--- src/rtl/midi_voice_allocator.sv ---
// MIDI byte-stream parser with polyphonic voice allocation: note-on/off and
// all-notes-off drive per-voice note, velocity and gate, with round-robin stealing.
module midi_voice_allocator #(
  parameter int NUM_VOICES = 4
) (
  input  logic                    clk,
  input  logic                    rst,
  input  logic [7:0]              rx_data,
  input  logic                    rx_valid,
  input  logic [3:0]              channel,
  output logic [8*NUM_VOICES-1:0] voice_note,
  output logic [8*NUM_VOICES-1:0] voice_velocity,
  output logic [NUM_VOICES-1:0]   voice_gate,
  output logic                    msg_error,
  output logic [1:0]              parser_state,
  output logic [2:0]              steal_ptr
);

  // Input handshake: rx_valid is a one-cycle strobe with no back-pressure; every
  // cycle with rx_valid=1 delivers exactly one byte, which is always consumed.

  typedef enum logic [1:0] {
    IDLE    = 2'd0,
    WAIT_D1 = 2'd1,
    WAIT_D2 = 2'd2,
    SKIP    = 2'd3
  } state_t;

  state_t                state;
  logic [7:0]            run_status;
  logic [6:0]            d1_q;
  logic [6:0]            note_q [NUM_VOICES];
  logic [6:0]            vel_q  [NUM_VOICES];
  logic [NUM_VOICES-1:0] gate_q;
  logic [NUM_VOICES-1:0] retrig_q;

  logic       is_data, is_realtime, is_system, is_channel, one_data_msg;
  logic       complete, ch_match, ev_on, ev_off, ev_all_off;
  logic [3:0] msg_type;
  logic [6:0] d2;

  assign is_data      = ~rx_data[7];
  assign is_realtime  = rx_data >= 8'hF8;
  assign is_system    = (rx_data[7:4] == 4'hF) && !is_realtime;
  assign is_channel   = rx_data[7] && (rx_data[7:4] != 4'hF);
  assign msg_type     = run_status[7:4];
  assign one_data_msg = (msg_type == 4'hC) || (msg_type == 4'hD);
  assign d2           = rx_data[6:0];

  // Single-data messages (program change, channel pressure) have no output effect,
  // so only two-data completions can raise an event.
  assign complete   = rx_valid && is_data && (state == WAIT_D2);
  assign ch_match   = run_status[3:0] == channel;
  assign ev_on      = complete && ch_match && (msg_type == 4'h9) && (d2 != 7'd0);
  assign ev_off     = complete && ch_match &&
                      ((msg_type == 4'h8) || ((msg_type == 4'h9) && (d2 == 7'd0)));
  assign ev_all_off = complete && ch_match && (msg_type == 4'hB) && (d1_q == 7'h7B);

  logic [NUM_VOICES-1:0] g_eff, n_gate, n_retrig;
  logic [6:0]            n_note [NUM_VOICES];
  logic [6:0]            n_vel  [NUM_VOICES];
  logic [2:0]            n_ptr, hit_idx, free_idx;
  logic                  hit_found, free_found;

  // A pending retrigger counts as gated, so events in the following cycle apply
  // on top of it and a note-off can cancel it.
  always_comb begin
    g_eff      = gate_q | retrig_q;
    n_gate     = g_eff;
    n_retrig   = '0;
    n_ptr      = steal_ptr;
    hit_found  = 1'b0;
    free_found = 1'b0;
    hit_idx    = 3'd0;
    free_idx   = 3'd0;
    for (int i = 0; i < NUM_VOICES; i++) begin
      n_note[i] = note_q[i];
      n_vel[i]  = vel_q[i];
    end
    for (int i = 0; i < NUM_VOICES; i++) begin
      if (!hit_found && g_eff[i] && (note_q[i] == d1_q)) begin
        hit_found = 1'b1;
        hit_idx   = 3'(i);
      end
      if (!free_found && !g_eff[i]) begin
        free_found = 1'b1;
        free_idx   = 3'(i);
      end
    end
    if (ev_on) begin
      if (hit_found) begin
        for (int i = 0; i < NUM_VOICES; i++)
          if (3'(i) == hit_idx) n_vel[i] = d2;
      end else if (free_found) begin
        for (int i = 0; i < NUM_VOICES; i++) begin
          if (3'(i) == free_idx) begin
            n_note[i] = d1_q;
            n_vel[i]  = d2;
            n_gate[i] = 1'b1;
          end
        end
      end else begin
        // Steal: drop the gate for one cycle so the envelope retriggers.
        for (int i = 0; i < NUM_VOICES; i++) begin
          if (3'(i) == steal_ptr) begin
            n_note[i]   = d1_q;
            n_vel[i]    = d2;
            n_gate[i]   = 1'b0;
            n_retrig[i] = 1'b1;
          end
        end
        n_ptr = (steal_ptr == 3'(NUM_VOICES - 1)) ? 3'd0 : steal_ptr + 3'd1;
      end
    end else if (ev_off) begin
      for (int i = 0; i < NUM_VOICES; i++)
        if (g_eff[i] && (note_q[i] == d1_q)) n_gate[i] = 1'b0;
    end else if (ev_all_off) begin
      n_gate = '0;
    end
  end

  always_ff @(posedge clk) begin
    if (rst) begin
      state      <= IDLE;
      run_status <= 8'h00;
      d1_q       <= 7'd0;
      msg_error  <= 1'b0;
      steal_ptr  <= 3'd0;
      gate_q     <= '0;
      retrig_q   <= '0;
      for (int i = 0; i < NUM_VOICES; i++) begin
        note_q[i] <= 7'd0;
        vel_q[i]  <= 7'd0;
      end
    end else begin
      msg_error <= rx_valid && is_data && (state == IDLE);
      gate_q    <= n_gate;
      retrig_q  <= n_retrig;
      steal_ptr <= n_ptr;
      for (int i = 0; i < NUM_VOICES; i++) begin
        note_q[i] <= n_note[i];
        vel_q[i]  <= n_vel[i];
      end
      if (rx_valid) begin
        if (is_channel) begin
          run_status <= rx_data;
          state      <= WAIT_D1;
        end else if (is_system) begin
          run_status <= 8'h00;
          state      <= SKIP;
        end else if (is_data) begin
          case (state)
            WAIT_D1: begin
              d1_q  <= d2;
              state <= one_data_msg ? WAIT_D1 : WAIT_D2;
            end
            WAIT_D2: state <= WAIT_D1;
            default: state <= state;
          endcase
        end
      end
    end
  end

  assign parser_state = state;
  assign voice_gate   = gate_q;

  for (genvar g = 0; g < NUM_VOICES; g++) begin : g_pack
    assign voice_note[8*g +: 8]     = {1'b0, note_q[g]};
    assign voice_velocity[8*g +: 8] = {1'b0, vel_q[g]};
  end

endmodule
--- config.mk ---
export PLATFORM = asap7
export DESIGN_NAME = midi_voice_allocator
export DESIGN_NICKNAME = d
export VERILOG_FILES = /design/src/rtl/midi_voice_allocator.sv
export SDC_FILE = /design/constraint.sdc
export NUM_CORES = 1
export LEC_CHECK = 0
export ABC_AREA = 0
export CORE_AREA = 3 3 18.6 18.8
export CORNER = WC
export CTS_BUF_LIST = BUFx16f_ASAP7_75t_R
export DETAILED_ROUTE_END_ITERATION = 10
export DIE_AREA = 0 0 21.6 21.8
export DONT_BUFFER_PORTS = 1
export PLACE_DENSITY = 0.45
export SLEW_MARGIN = 10
export SYNTH_ARGS = -nofsm -noshare
export SYNTH_HDL_FRONTEND = slang
export SYNTH_SLANG_ARGS = --single-unit
--- constraint.sdc ---
# times in ps, capacitances in fF
create_clock -name clk -period 640 [get_ports clk]
set_input_delay 64 -clock clk [delete_from_list [all_inputs] [get_ports clk]]
set_output_delay 64 -clock clk [all_outputs]
set_load 0.5 [all_outputs]
==> flow_summary.ini, run 1 <==
[run_status]
status = finished clean

[route]
drc = 0
routed_via_density = 7.253
first_pass_iters = 4
postRouteAntennaNets = 0
routed_wl_um = 1857
dr_total_vias = 4584
drt_iter0_drc = 86
routedWlPerCell_um = 2.938

[setup_path]
crit_required_ps = 698
reg2regPathDepth = 7
cpLargestDelayFamily = simple AND/OR/NAND/NOR gates
cp.buffers_inverters = 1
critPathKind = reg2reg
slowest_delay_ps = 143
end_kind = flop
slowest_stage = DFFHQNx1
crit_cells = 7
crit_fanout = 22
crit_chain = XNOR2x2, AND4x1, AOI22x1, AND5x1, BUFx3, NOR2x2, OA211x2
arrival_ps = 637
critPathLaunchType = flop

[power]
power_frac_clock = 0.479
ir_drop_v = 0.001430
pwr-share-comb = 0.065
powerDensity_nw_per_um2 = 3973
p_leak_uw = 0.9484
p_switching_uw = 62.60
intPower_uw = 221.3
switching_share = 0.2198
seq_power_share = 0.456

[cts]
cts.sinks = 85
clockRootBuffer = BUFx16f
postCtsSetupRepairBufs = 0
cts_tree = built
htree_levels = 3
clk_latency_ps = 68
cts_buffers = 9
clockBufferDepth = 2
clk_pin_slew_ps = 17

[yosys]
synth_comb_area_leader = simple AND/OR/NAND/NOR gates
synth.distinct_cells = 35
yosysSeqAreaShare = 0.3472
ys_ff_latch = 85
yosys_warnings = 1
synthesis.instances = 577
yosys.area_share.simple = 0.2312
synth_compound_area_frac = 0.1746
syn_area_sq_um = 71.38
synth_fa_ha_area_frac = 0
syn_area_per_cell_sq_um = 0.1237
synth_xor_area_frac = 0.08088

[place]
dp.cells = 613
gp_congestion = 0.5451
dp_hpwl_um = 1406
numPortBuffers = 0
dp_slack_ps = 71.58

[timing]
max_freq_ghz = 1.726
setup_viol = 0
rsz0062_at_grt = false
post-route-period-util = 0.9052
slew_headroom = 0.4236
fin_ws_ps = 60.66
hold_violations = 0
worst_slew_pin_slew_ps = 184.5
skew_ps = 5.769
tns_ps = 0
final-max-slew-violation-count = 0
post-route-min-period_ps = 579.3

[die]
pin_count = 89
start_util = 0.2982
die_x_um = 21.60
core_sq_um = 239.3
fp.dieArea_sq_um = 470.9
num_rows = 57
die_h_um = 21.80

[flow_run]
cap_violations = 0

[final_layout]
fillers = 1096
post_route_cells_drive_above_1_share = 0.3089
seqCellArea_sq_um = 24.79
layout_common_cells = 85 x DFFHQNx1, 81 x INVx1, 61 x OA211x2
final_common_cell = DFFHQNx1
stdcell_count = 632
layout-area-overhead-vs-synth_pct = 0.4488
n_antenna_cell = 0
multiInputGateArea_sq_um = 34.74
finish.net_count = 528

[worst_hold_path]
hold_path_class = in2reg
holdPathStages = 1

[global_routing]
grt_pass1_wl_um = 2631
grt_use_total = 0.04611
grt_pass1_vias = 4104
grt_max_degree = 61
grt-ovfl-total = 0
## state kept, by name, indices dropped and copies added (netlist names)
register	count
vel_q	28
msg_error	1
parser_state	2
voice_gate	4
note_q	28
steal_ptr	3
d1_q	7
run_status	8
retrig_q	4
## power groups by stage
stage	registers, uW	logic (uW)	clock network, uW
finish	130	18.5	136
global route	130	19.5	143
CTS	130	17.9	138
detailed placement	133	17.5	0
global placement	133	17.5	0
floorplan	131	20.2	0
## final timing paths
| path | start | end | slack, ps |
|---|---|---|---|
| max | d1_q[5] | vel_q[2][1] | 61 |
| min | rx_valid | msg_error | 9 |
| max reg2reg | d1_q[5] | vel_q[2][1] | 61 |
| min reg2reg | steal_ptr[2] | steal_ptr[2] | 99 |
## area by class of cell
cell class	instances	area share
tie	8	0.004880
tap	114	0.04636
inverter	82	0.05043
timing repair buffer	14	0.01871
clock inverter	6	0.004677
sequential	85	0.3457
clock buffer	10	0.04473
multi-input combinational	313	0.4845
## cells by family after synthesis
family,Yosys count
buf+inv,178
simple gates,170
compound gates,107
flops,85
xor+xnor,36
other cells,1
## synthesized netlist by cell type
master | count | area share
INVx2 | 1 | 0.00082
XOR2x2 | 4 | 0.0090
OA211x2 | 61 | 0.10
NAND3x1 | 1 | 0.0022
AO21x1 | 16 | 0.020
AOI22x1 | 2 | 0.0041
NOR2x2 | 2 | 0.0041
BUFx3 | 28 | 0.034
AOI21x1 | 5 | 0.0082
BUFx2 | 57 | 0.058
AND4x1 | 20 | 0.029
AND4x2 | 4 | 0.0065
AND5x1 | 4 | 0.0065
DFFHQNx1 | 85 | 0.35
AO31x2 | 1 | 0.0033
OR3x1 | 28 | 0.034
OAI21x1 | 2 | 0.0033
INVx1 | 81 | 0.050
OR4x1 | 5 | 0.0071
AO221x1 | 1 | 0.0020
AND5x2 | 4 | 0.016
OR5x1 | 1 | 0.0016
AND2x2 | 16 | 0.020
AND3x1 | 10 | 0.012
AO222x2 | 1 | 0.0025
TIELOx1 | 1 | 0.00061
AO22x1 | 1 | 0.0018
XNOR2x2 | 32 | 0.072
AO32x1 | 6 | 0.0098
OA21x2 | 4 | 0.0057
OAI22x1 | 6 | 0.012
BUFx6f | 11 | 0.022
AOI211x1 | 1 | 0.0025
NAND2x1 | 58 | 0.071
NOR2x1 | 17 | 0.021
## metal layers
metal / vias to the layer above / global-route usage / wire [um]
M7: - / 0 / 0
M6: 0 / 0 / 0
M5: 0 / 0.01922 / 98
M4: 76 / 0.03018 / 229
M3: 237 / 0.08317 / 807
M2: 2532 / 0.09489 / 721
M1: 1739 / - / -
## metrics by stage
stage          power (uW)  hold slack, ps  utilization  area, sq um
3_5_place_dp        150.9           61.09       0.2827        67.65
6_report            284.9           9.043       0.2996        71.70
3_3_place_gp        150.8           60.07       0.2827        67.65
5_1_grt             292.4           7.329       0.2996        71.70
2_1_floorplan       151.6           80.01            -        71.69
4_1_cts             286.4           7.363       0.2978        71.27
## repair_timing
action                                  in CTS  in global routing
endpoints found under the setup margin       0                  0
resized for setup                            0                  0
endpoints found under the hold margin        4                  0
hold buffers                                 1                  0
(Power assumes the default switching activity.)
==> inputs of run 2 (changes only) <==
- CORE_AREA: 3 3 18.6 18.8 -> 3 3 16.5 16.7
- DIE_AREA: 0 0 21.6 21.8 -> 0 0 19.5 19.7
- PLACE_DENSITY: 0.45 -> 0.55
==> run 2 against run 1 <==
Compared with the run above:
- utilization is 9.9 points higher
- highest routed layer unchanged
- via count is 1.2% lower
- critical path depth stayed put
- die area is 18% lower
- critical endpoint is now note_q[2][1]
- sequential share of layout area is 0.36 points higher
- flip-flop and latch count stayed put
- first-iteration DRC count is 49% higher
==> flow_summary.ini, run 2 (same netlist as run 1, synthesis figures left out) <==
[timing]
skew_ps = 4.901
post-route-period-util = 0.9356
setup_viol = 0
hold_violations = 0
worst_slew_pin_slew_ps = 223.4
slew_headroom = 0.3019
fin_ws_ps = 41.19
tns_ps = 0
max_freq_ghz = 1.670
post-route-min-period_ps = 598.8
final-max-slew-violation-count = 0
rsz0062_at_grt = false

[die]
pin_count = 89
num_rows = 49
start_util = 0.4013
die_h_um = 19.70
core_sq_um = 177.9
fp.dieArea_sq_um = 384.2
die_x_um = 19.50

[route]
postRouteAntennaNets = 0
routed_via_density = 7.332
dr_wl_m3_um = 749
drc = 0
routedWlPerCell_um = 2.793
first_pass_iters = 4
m4_wirelength_um = 220
dr_total_vias = 4531
drt_iter0_drc = 128
routed_wl_um = 1726
routedLengthm2_um = 653

[setup_path]
crit_required_ps = 696
critPathLaunchType = flop
end_kind = flop
critPathKind = reg2reg
slowest_delay_ps = 134
crit_chain = XNOR2x2, AND4x1, AOI22x1, AND5x1, BUFx3, NAND2x1, OA211x2
slowest_stage = DFFHQNx1
crit_fanout = 14
arrival_ps = 655

[place]
gp_congestion = 0.5536
dp_slack_ps = 50.77
dp_hpwl_um = 1323
place_area_sq_um = 67.71
numPortBuffers = 0

[final_layout]
finish.net_count = 532
layout_common_cells = 85 x DFFHQNx1, 81 x INVx1, 61 x OA211x2
layout-area-overhead-vs-synth_pct = -0.5927
n_antenna_cell = 0
final_common_cell = DFFHQNx1
post_route_cells_drive_above_1_share = 0.3115
final_area_sq_um = 70.96
final_core_util = 0.3989
reg_top3 = note_q: 28 flops, vel_q: 28 flops, run_status: 8 flops

[power]
p_switching_uw = 60.54
pwr-share-comb = 0.068
powerDensity_nw_per_um2 = 3864
switching_share = 0.2208
intPower_uw = 212.7
power_frac_clock = 0.460
seq_power_share = 0.472
p_leak_uw = 0.9450
ir_drop_v = 0.001407

[global_routing]
grt_pass1_wl_um = 2483
grt-ovfl-total = 0
grt_pass1_vias = 4097
grt_use_total = 0.05239
grt_max_degree = 48

[run_status]
status = finished clean

[cts]
htree_levels = 3
clockBufferDepth = 2
ctsResizeCount = 0
clockRootBuffer = BUFx16f
cts_buffers = 9
cts.sinks = 85
cts_tree = built
postCtsSetupRepairBufs = 0
clk_pin_slew_ps = 16
clk_latency_ps = 66

[flow_run]
cap_violations = 0

[worst_hold_path]
hold_path_class = in2reg
## run 2: worst max-delay path: cells and delay by family (launching register included)
| kind | cells | cell delay [ps] |
|---|---|---|
| xor+xnor | 1 | 76 |
| simple gates | 3 | 183 |
| flops | 1 | 134 |
| compound gates | 2 | 113 |
| buf+inv | 1 | 75 |
## run 2: worst paths after layout
| check | startpoint | end | slack [ps] | cells past startpoint |
|---|---|---|---|---|
| hold reg to reg | steal_ptr[2] | steal_ptr[2] | 99 | 1 |
| setup / recovery | d1_q[1] | note_q[2][1] | 41 | 7 |
| setup reg to reg | d1_q[1] | note_q[2][1] | 41 | 7 |
| hold / removal | rx_valid | msg_error | 11 | 1 |
## run 2: cell type report
class | instances | area, sq um
Tap cell | 98 | 2.858
Multi-Input combinational cell | 313 | 34.74
Sequential cell | 85 | 24.79
Tie cell | 8 | 0.3499
Timing Repair Buffer | 18 | 1.429
Clock buffer | 9 | 2.887
Clock inverter | 5 | 0.2916
Inverter | 82 | 3.616
Fill cell | 883 | 106.9
## run 2: power groups by stage
stage | clock network, uW | registers [uW] | logic (uW)
after CTS | 127 | 130 | 18.6
final | 126 | 129 | 18.6
after detailed placement | 0 | 133 | 18.3
after global routing | 132 | 129 | 19.5
after floorplan | 0 | 131 | 20.2
after global placement | 0 | 133 | 18.2
## run 2: layer usage
layer,GRT usage,vias to the layer above,share of wire
M7,0,-,0
M6,0,0,0
M5,0.02187,0,0.060
M4,0.03499,72,0.13
M3,0.09347,260,0.43
M2,0.1077,2454,0.38
M1,-,1745,-
## run 2: through the flow
step                      total power, uW  instances  hold WS [ps]
after floorplan                     151.6        584         80.01
after global placement              150.9        603         59.84
after detailed placement            151.0        603         60.44
after CTS                           275.3        618         9.091
after global routing                280.6        618         7.458
final                               274.2        618         10.79
## run 2: timing repair
action | CTS | global route
endpoints found under the hold margin | 4 | 0
hold buffers | 1 | 0
setup endpoints to repair | 0 | 0
